<file path="config.mk">
export PLATFORM = ihp-sg13g2
export DESIGN_NAME = bit_pattern_generator
export DESIGN_NICKNAME = d
export VERILOG_FILES = /design/src/rtl/bit_pattern_generator.sv
export SDC_FILE = /design/constraint.sdc
export NUM_CORES = 1
export LEC_CHECK = 0
export BUFFER_PORTS_ARGS = -buffer_cell sg13g2_buf_2
export CAP_MARGIN = 15
export CORE_AREA = 18 18 111 114
export CTS_CLUSTER_DIAMETER = 100
export DETAILED_ROUTE_END_ITERATION = 10
export DIE_AREA = 0 0 129 132
export REMOVE_ABC_BUFFERS = 1
export SLEW_MARGIN = 20
export SYNTH_ARGS = -nofsm -noshare
export SYNTH_HDL_FRONTEND = slang
export SYNTH_SLANG_ARGS = --single-unit
</file>
<file path="constraint.sdc">
create_clock -name clk -period 1 [get_ports clk]
set_input_delay 0.1 -clock clk [delete_from_list [all_inputs] [get_ports clk]]
set_output_delay 0.1 -clock clk [all_outputs]
set_load 0.01 [all_outputs]
</file>
<file path="src/rtl/bit_pattern_generator.sv">
// Serial bit-pattern generator: accepts a pattern word over valid/ready
// and shifts it out MSB-first with programmable length, repeats and gap.
module bit_pattern_generator #(
  parameter int   WIDTH      = 8,
  parameter int   REP_W      = 4,
  parameter int   GAP        = 2,
  parameter logic IDLE_LEVEL = 1'b0
) (
  input  logic                       clk,
  input  logic                       rst_n,
  input  logic                       pat_valid,
  output logic                       pat_ready,
  input  logic [WIDTH-1:0]           pattern,
  input  logic [$clog2(WIDTH+1)-1:0] len,
  input  logic [REP_W-1:0]           reps,
  input  logic                       abort,
  output logic                       out,
  output logic                       out_valid,
  output logic                       busy,
  output logic                       done,
  output logic [2:0]                 state
);

  localparam int LW = $clog2(WIDTH+1);
  localparam int IW = (WIDTH > 1) ? $clog2(WIDTH) : 1;
  localparam int GW = (GAP > 1) ? $clog2(GAP) : 1;
  localparam logic [GW-1:0] GAP_LD = GW'((GAP > 0) ? GAP - 1 : 0);

  typedef enum logic [2:0] {
    S_IDLE  = 3'd0,
    S_SHIFT = 3'd1,
    S_GAP   = 3'd2,
    S_DONE  = 3'd3
  } state_t;

  state_t           r_state, w_state;
  logic [WIDTH-1:0] r_pat, w_pat;
  logic [IW-1:0]    r_lenm1, w_lenm1;
  logic [IW-1:0]    r_bit, w_bit;
  logic [REP_W-1:0] r_rep, w_rep;
  logic [GW-1:0]    r_gap, w_gap;

  logic [LW-1:0]    w_len_eff;
  logic [IW-1:0]    w_idx_ld;

  // len of 0 or above WIDTH both mean a full-width pattern
  always_comb begin
    w_len_eff = len;
    if (len == '0 || len > LW'(WIDTH))
      w_len_eff = LW'(WIDTH);
    w_idx_ld = IW'(w_len_eff - LW'(1));
  end

  always_comb begin
    w_state = r_state;
    w_pat   = r_pat;
    w_lenm1 = r_lenm1;
    w_bit   = r_bit;
    w_rep   = r_rep;
    w_gap   = r_gap;
    case (r_state)
      S_IDLE: begin
        if (pat_valid && !abort) begin
          w_pat   = pattern;
          w_lenm1 = w_idx_ld;
          w_bit   = w_idx_ld;
          w_rep   = reps;
          w_state = S_SHIFT;
        end
      end
      S_SHIFT: begin
        if (abort) begin
          w_state = S_IDLE;
        end else if (r_bit == '0) begin
          if (r_rep == '0) begin
            w_state = S_DONE;
          end else begin
            w_rep   = r_rep - 1'b1;
            w_bit   = r_lenm1;
            w_gap   = GAP_LD;
            w_state = (GAP > 0) ? S_GAP : S_SHIFT;
          end
        end else begin
          w_bit = r_bit - 1'b1;
        end
      end
      S_GAP: begin
        if (abort)
          w_state = S_IDLE;
        else if (r_gap == '0)
          w_state = S_SHIFT;
        else
          w_gap = r_gap - 1'b1;
      end
      S_DONE:  w_state = S_IDLE;
      default: w_state = S_IDLE;
    endcase
  end

  always_ff @(posedge clk or negedge rst_n) begin
    if (!rst_n) begin
      r_state <= S_IDLE;
      r_pat   <= '0;
      r_lenm1 <= '0;
      r_bit   <= '0;
      r_rep   <= '0;
      r_gap   <= '0;
    end else begin
      r_state <= w_state;
      r_pat   <= w_pat;
      r_lenm1 <= w_lenm1;
      r_bit   <= w_bit;
      r_rep   <= w_rep;
      r_gap   <= w_gap;
    end
  end

  assign pat_ready = (r_state == S_IDLE);
  assign busy      = (r_state != S_IDLE);
  assign done      = (r_state == S_DONE);
  assign out_valid = (r_state == S_SHIFT);
  assign out       = out_valid ? r_pat[r_bit] : IDLE_LEVEL;
  assign state     = r_state;

endmodule

</file>
After elaboration in Yosys (flattened, before gate mapping). Cells that the tools add are included.

Equal/unequal tests: 11. Shifts and indexed selects: 0. Order comparisons: 2. Multiply operators: 0. Div/mod/pow operators: 0. Add/sub/neg operators: 4. Bitwise operators: 0. Multiplexer cells: 27. Reductions and logical operators: 15.

Operators by type and width (count): $mux 3 (10); $mux 4 (4); $reduce_and 5->1 (2); $pmux 3 s3 (1); $logic_not 4->1 (2); $mux 1 (8); $pmux 4 s2 (1); $eq 3x2->1 const B (2); $logic_not 3->1 (2); $ne 2x2->1 const B (3); $ne 3x3->1 const B (2); $pmux 3 s2 (1); $sub 3x1->3 const B (2); $gt 4x4->1 const B (1); $lt 3x4->1 const B (1); $ne 2x1->1 const B (2); $reduce_and 4->1 (1); $reduce_bool 2->1 (2); $sub 4x1->4 const B (1); $bmux 1 s3 (1); $eq 3x1->1 const B (1); $ne 3x2->1 const B (1); $reduce_and 3->1 (1); $reduce_bool 3->1 (1); other kinds (6) (6).

Output and inout bits: 8. RAM bits: 0. Input port bits: 20. Latch bits: 0. Register bits after elaboration: 22. Memories kept: 0. Memory bits (read-only): 0.

Longest topological paths before layout. Gate-level depths: netlist (run 1).

Depth after elaboration: 6. Gate-level depth with buffers: 8. Gate-level depth less buffers: 6.

Least setup slack after synthesis (run 1). No wires, ideal clock.

Kind: register -> register. Start point: register r_state[1], in the netlist state[1]. End point: register r_rep[1]. Cell stages (with the launch flop): 7. Period minus slack after synthesis: 1.089 ns. Data arrival time: 0.973 ns. Setup time: 0.117 ns. Path slack: -0.089 ns. Cell sequence: dfrbpq_1 > nand2b_1 > buf_4 > inv_1 > a221oi_1 > and2_1 > a21o_1.

Word-level cells in the longest chain between the ends: 3. Elaborated cells between the ends (all ways): 9.

Ends and longest elaborated chain: from (decl) (line 36) `state_t r_state, w_state;`; from (signal assigned) (line 109) `r_state <= w_state;`; $eq 3x1->1 or $logic_not 3->1 (tied branches) (line 61) `case (r_state)`; $ne 2x2->1 (no source line), or another cell as far along; $reduce_and 5->1 (no source line); to (signal assigned) (line 113) `r_rep <= w_rep;`; to (decl) (line 40) `logic [REP_W-1:0] r_rep, w_rep;`.

Several ways; a longest one is shown, not always the timed one. A chain may end at the register's enable or synchronous reset.

Worst setup path after layout (run 1).
Start point: register r_bit[2]. End point: output port out.

Word-level cells in the longest chain between the ends: 3.

Ends and longest elaborated chain: from (decl) (line 39) `logic [IW-1:0] r_bit, w_bit;`; from (signal assigned) (line 112) `r_bit <= w_bit;`; $bmux 1 s3 (line 122) `assign out = out_valid ? r_pat[r_bit] : IDLE_LEVEL;`; $mux 1 (not written as such) (line 122); $mux 1 (line 122); to (decl) (line 17) `output logic out,`.

No other way between the ends. The select of a mux whose other input is x is not followed.

==> results of run 1 <==
==> synthesized netlist by cell type <==
library cell,count
o21ai_1,14
a21o_1,4
mux4_1,2
nand3_1,4
buf_1,3
tielo,1
or2_1,1
a22oi_1,3
a221oi_1,1
buf_2,1
nand3b_1,2
dfrbpq_1,21
and2_1,4
buf_8,2
xnor2_1,1
buf_4,1
nor2_1,7
or3_1,2
a21oi_1,8
mux2_1,11
nor3_1,4
nor4_1,1
nand2b_1,5
nand2_1,7
nand4_1,1
inv_1,10
==> routing by layer <==
layer,vias to the layer above,GRT usage (%)
Metal5,-,0
Metal4,0,0.0810
Metal2,403,9.26
Metal3,28,4.64
Metal1,543,-
==> area by class of cell <==
cell class | instances | area share [%]
multi-input combinational | 82 | 36.1
sequential | 21 | 39.5
tie | 1 | 0.277
inverter | 10 | 2.22
clock buffer | 5 | 2.77
clock inverter | 3 | 0.624
timing repair buffer | 51 | 18.5
==> timing repair <==
item,4_1_cts,5_1_grt
resized for setup,10,8
pin swaps,1,2
endpoints found under the setup margin,1,21
hold buffers,0,0
setup buffers,2,4
==> cell families (layout without fill, tap and decap cells) <==
kind of cell	count (synthesis)	count (layout)	synth area share, %
buffers and inverters	17	69	6.97
DFF	21	21	48.8
other	1	1	0.344
muxes	13	13	13.1
xor gates and xnor gates	1	1	0.689
AOI/OAI and AO/OA	30	30	14.1
and+or+nand+nor	38	38	16.0
==> worst paths after layout <==
check | from | to | slack [ns] | cells past startpoint
setup / recovery | r_bit[2]$_DFFE_PN0P_ | out | 0.004 | 5
hold / removal | abort | state[1]$_DFFE_PN0P_ | 0.06 | 2
setup reg to reg | r_bit[0]$_DFFE_PN0P_ | r_rep[1]$_DFFE_PN0P_ | 0.04 | 5
hold reg to reg | r_lenm1[1]$_DFFE_PN0P_ | r_lenm1[1]$_DFFE_PN0P_ | 0.29 | 2
max in group asynchronous | rst_n | r_pat[7]$_DFFE_PN0P_ | 0.65 | 2
min in group asynchronous | rst_n | state[0]$_DFFE_PN0P_ | 0.15 | 1
==> state kept, by name, summed over array words and instances, names as in the netlist <==
signal   count
r_bit        3
r_gap        1
r_lenm1      3
r_pat        8
r_rep        4
state        2
==> per-stage QoR <==
step / hold WS [ns] / instances / TNS [ns]
after global routing: 0.0481 / 173 / -0.128
after floorplan: 0.156 / 114 / -4.15
after global placement: 0.263 / 159 / -0.00109
after detailed placement: 0.259 / 159 / 0
final: 0.0599 / 173 / 0
after CTS: 0.0551 / 169 / -0.00505
==> critical path, cell delays in order, from the launching register on <==
cell      delay [ns]
dfrbpq_2        0.20
buf_8           0.08
mux4_1          0.19
nand2b_1        0.07
a21oi_2         0.07
buf_2           0.09
==> power breakdown <==
part	internal (mW)	total [mW]	switching (mW)
sequential	1.52	1.62	0.100
clock	0.193	0.384	0.190
combinational	0.492	0.905	0.413
==> out/metrics.cfg, run 1 <==
[synth]
synth_seq_area_share_pct=48.8
synth_top_area_cell=dfrbpq_1
synth_area_leaders=dfrbpq_1 (49%), mux2_1 (9.5%), o21ai_1 (6.0%)
ys_ff_latch=21
synth.distinct_cells=26
synth_top_cell_area_share_pct=48.8
ys_warn_count=1
synthCells=121
syn_avg_cell_area_um2=17.4
syn-cell-area_um2=2110

[clocking]
clk_latency_ns=0.19
tritoncts=built
clockBufferDepth=2
clk_pin_slew_ns=0.04
htree_levels=2
clockRootBuffer=buf_4
numCtsBuffers=5
clock-sinks=21

[floorplan]
num_io_pins=28
die_h_um=132
die_x_um=129
rows=25
start_util_pct=24.1
core_area_um2=8750
dieArea_um2=17000
nWellTaps=0

[route]
wl_um=3970
post-route-drc-count=0
wl_metal3_um=1600
wl_metal2_um=2260
wl_per_cell_um=23.0
vias=974
topRoutingLayerUsed=Metal4
dr.pass1.iters=4
ant_nets=0
vias_per_cell=5.63
drtIter0Drc=46
wl_metal4_um=104

[final_layout]
syn_to_final_growth_pct=24.1
seq_area_um2=1030
fill_cells=605
antenna_cells=0
drive_above_1_share_pct=28.9
multi_input_area_um2=943
final_area_um2=2620
post-route-util_pct=29.9
layout_commonest_cell=buf_2
fin_nets=192
final_cell_mix=buf_2 (32), dfrbpq_1 (18), buf_1 (15), o21ai_1 (14)

[global_routing]
grt_overflow=0
antenna_found_initial=0
grt_pass1_wl_um=6210
grt_max_degree=9
grt_usage_pct=3.38
grt_pass1_vias=969

[hold_path]
worstHoldPathType=in2reg

[power_and_ir_drop]
peakVddDrop_v=0.00336
power.density_nw_per_um2=1110
leakagePower_nw=393
power_mw=2.91

[sta]
drv_fanout=0
slew_headroom_pct=92.4
tightest_slew_ns=0.190
fmax_mhz=1000
fin_crit_ns=0.996
rsz0062_at_grt=yes
skew_ns=0.00392
slew_violations=0
finalSetupViolations=0
post-route-period-util_pct=99.6
fin_ws_ns=0.00436
final_hold_viol_count=0

[placed_design]
place_area_um2=2400
port_buffers=26
hpwl_um=3130
dpl_worst_slack_ns=0.0242
place.gp.congestion=0.468

[critical_path]
path_class=reg2out
cp-end-kind=primary output
cp.arrival_ns=0.90
critPathMaxFanout=3
critPathLaunchType=flip-flop
required_ns=0.90

[flow_run]
max_cap_violations=0

[status]
status=complete, no violations

Note: power is estimated with default switching activity, not from simulation.
==> run 2: changes to the inputs <==
--- a/config.mk
+++ b/config.mk
@@ -11,7 +11,6 @@
 export CTS_CLUSTER_DIAMETER = 100
 export DETAILED_ROUTE_END_ITERATION = 10
 export DIE_AREA = 0 0 129 132
-export REMOVE_ABC_BUFFERS = 1
 export SLEW_MARGIN = 20
 export SYNTH_ARGS = -nofsm -noshare
 export SYNTH_HDL_FRONTEND = slang
==> run 2 against run 1 <==
Net effect: fmax is 1.3% higher; via count is 2.3% lower; power is 0.67% higher; sequential share of layout area is 0.78 points lower; die area stayed put; first-iteration DRC count is 39% higher.
==> out/metrics.cfg, run 2 (synthesis results as in run 1) <==
[route]
ant_nets=0  ; unchanged
wl_um=3930  ; was 3970 um
dr.pass1.iters=4  ; unchanged
wl_per_cell_um=22.6  ; was 23.0 um
post-route-drc-count=0  ; unchanged
drtIter0Drc=64  ; was 46
vias=952  ; was 974
vias_per_cell=5.47  ; was 5.63

[critical_path]
cp.arrival_ns=0.88  ; was 0.90 ns
reg2reg_to=r_rep[1]$_DFFE_PN0P_  ; unchanged
r2r_start=state[1]$_DFFE_PN0P_  ; was r_bit[0]$_DFFE_PN0P_
reg2reg_slack_ns=0.04  ; about the same
critPathMaxFanout=4  ; was 3
path_class=reg2out  ; unchanged
cp-end-kind=primary output  ; unchanged
critPathLaunchType=flip-flop  ; unchanged
required_ns=0.90  ; about the same
reg2regPathDepth=6  ; was 5

[sta]
tightest_slew_ns=0.188  ; was 0.190 ns
slew_headroom_pct=92.5  ; was 92.4%
slew_violations=0  ; unchanged
drv_fanout=0  ; unchanged
rsz0062_at_grt=yes  ; unchanged
fin_crit_ns=0.983  ; was 0.996 ns
hold_ws_ns=0.0630  ; was 0.0599 ns
tns_ns=0  ; unchanged
finalSetupViolations=0  ; unchanged
post-route-period-util_pct=98.3  ; was 99.6%
fmax_mhz=1020  ; was 1000 MHz
final_hold_viol_count=0  ; unchanged
skew_ns=0.00339  ; was 0.00392 ns

[final_layout]
largest_reg_flops=8  ; unchanged
antenna_cells=0  ; unchanged
fin_nets=193  ; was 192
drive_above_1_share_pct=29.9  ; was 28.9%
final_cell_mix=buf_2 (30), dfrbpq_1 (18), buf_1 (17), o21ai_1 (14), mux2_1 (11)  ; was buf_2 (32), dfrbpq_1 (18), buf_1 (15), o21ai_1 (14)
layout_commonest_cell=buf_2  ; unchanged
syn_to_final_growth_pct=26.6  ; was 24.1%
final_area_um2=2670  ; was 2620 um2
largest-register=r_pat  ; unchanged
top_regs=r_pat (8), r_rep (4)  ; unchanged

[clocking]
clockBufferDepth=2  ; unchanged
clockRootBuffer=buf_4  ; unchanged
cts-hold-fix-buffers=0  ; unchanged
htree_levels=2  ; unchanged
clk_latency_ns=0.19  ; about the same
tritoncts=built  ; unchanged
numCtsBuffers=5  ; unchanged
clock-sinks=21  ; unchanged
clk_pin_slew_ns=0.04  ; about the same

[placed_design]
hpwl_um=3140  ; was 3130 um
place.gp.congestion=0.501  ; was 0.468
port_buffers=26  ; unchanged
place_area_um2=2460  ; was 2400 um2

[floorplan]
num_io_pins=28  ; unchanged
rows=25  ; unchanged
nWellTaps=0  ; unchanged
start_util_pct=24.1  ; unchanged
die_x_um=129  ; unchanged
die_h_um=132  ; unchanged
dieArea_um2=17000  ; unchanged
core_area_um2=8750  ; unchanged

[hold_path]
hold_start=abort  ; unchanged
holdPathEnd=state[1]$_DFFE_PN0P_  ; unchanged
worstHoldPathType=in2reg  ; unchanged
hold_depth=2  ; unchanged

[global_routing]
antenna_found_initial=0  ; unchanged
grt_usage_pct=3.31  ; was 3.38%
grt_max_degree=9  ; unchanged
grt_pass1_wl_um=6030  ; was 6210 um
grt_pass1_vias=998  ; was 969
grt_overflow=0  ; unchanged

[status]
status=complete, no violations  ; unchanged

[synth]
synthesis.nets=141

[power_and_ir_drop]
leakagePower_nw=394  ; was 393 nW
peakVddDrop_v=0.00576  ; was 0.00336 V
power.density_nw_per_um2=1100  ; was 1110 nW/um2

[flow_run]
max_cap_violations=0  ; unchanged

==> run 2: cell count changes in the layout (fill, tap and decap cells not counted), moves of 2 or more <==
| cell | delta |
|---|---|
| buf_1 | +2 |
| buf_2 | -2 |
| nor3_1 | -2 |
| nor3_2 | +2 |
==> run 2: final cells by class <==
type / instances / area (um2)
Fill cell: 592 / 6090
Sequential cell: 21 / 1030
Multi-Input combinational cell: 82 / 958
Timing Repair Buffer: 52 / 517
Clock buffer: 5 / 72.6
Inverter: 10 / 63.5
Clock inverter: 3 / 16.3
Tie cell: 1 / 7.26
==> run 2: report_power, final <==
| group | internal, mW | switching (mW) |
|---|---|---|
| clock | 0.193 | 0.193 |
| combinational | 0.495 | 0.419 |
| sequential | 1.52 | 0.107 |
==> run 2: how the worst max path moves through the flow <==
| stage | start | slack (ns) | to | depth (start not counted) |
|---|---|---|---|---|
| global route | r_bit[2]$_DFFE_PN0P_ | -0.05 | out | 5 |
| detailed placement | state[0]$_DFFE_PN0P_ | 0.008 | r_bit[0]$_DFFE_PN0P_ | 6 |
| CTS | r_bit[2]$_DFFE_PN0P_ | 0.003 | out | 5 |
| global placement | state[0]$_DFFE_PN0P_ | 0.04 | r_bit[0]$_DFFE_PN0P_ | 6 |
| finish | r_bit[2]$_DFFE_PN0P_ | 0.02 | out | 5 |
| floorplan | r_bit[2]$_DFFE_PN0P_ | -0.03 | r_rep[1]$_DFFE_PN0P_ | 5 |
==> run 2: routing by layer <==
layer	track usage, %	share of wire (%)	routed length (um)	vias up
Metal1	-	-	-	542
Metal2	8.88	59	2330	396
Metal5	0	0	0	-
Metal3	4.77	39	1550	14
Metal4	0	1.3	52	0
==> run 2: worst max-delay path: stages, from the launching register on <==
cell and delay [ns]:
dfrbpq_2 0.19, buf_8 0.08, mux4_1 0.19, nand2b_1 0.07
a21oi_2 0.07, buf_2 0.09
==> run 2: metrics by stage <==
stage               setup WS (ns)  util (%)  std cells  total power, mW
floorplan                 -0.0320         -        121             2.24
global placement           0.0392      28.1        158             2.45
detailed placement        0.00826      28.1        158             2.45
CTS                       0.00285      29.5        167             2.90
global route              -0.0542      30.5        174             3.10
finish                     0.0173      30.5        174             2.92
==> run 2: repair_timing <==
action                                  in CTS  in global routing
gates cloned                                 0                  0
endpoints found under the setup margin       2                 18
setup buffers                                1                  7
resized for setup                            6                  6
pin swaps                                    1                  5
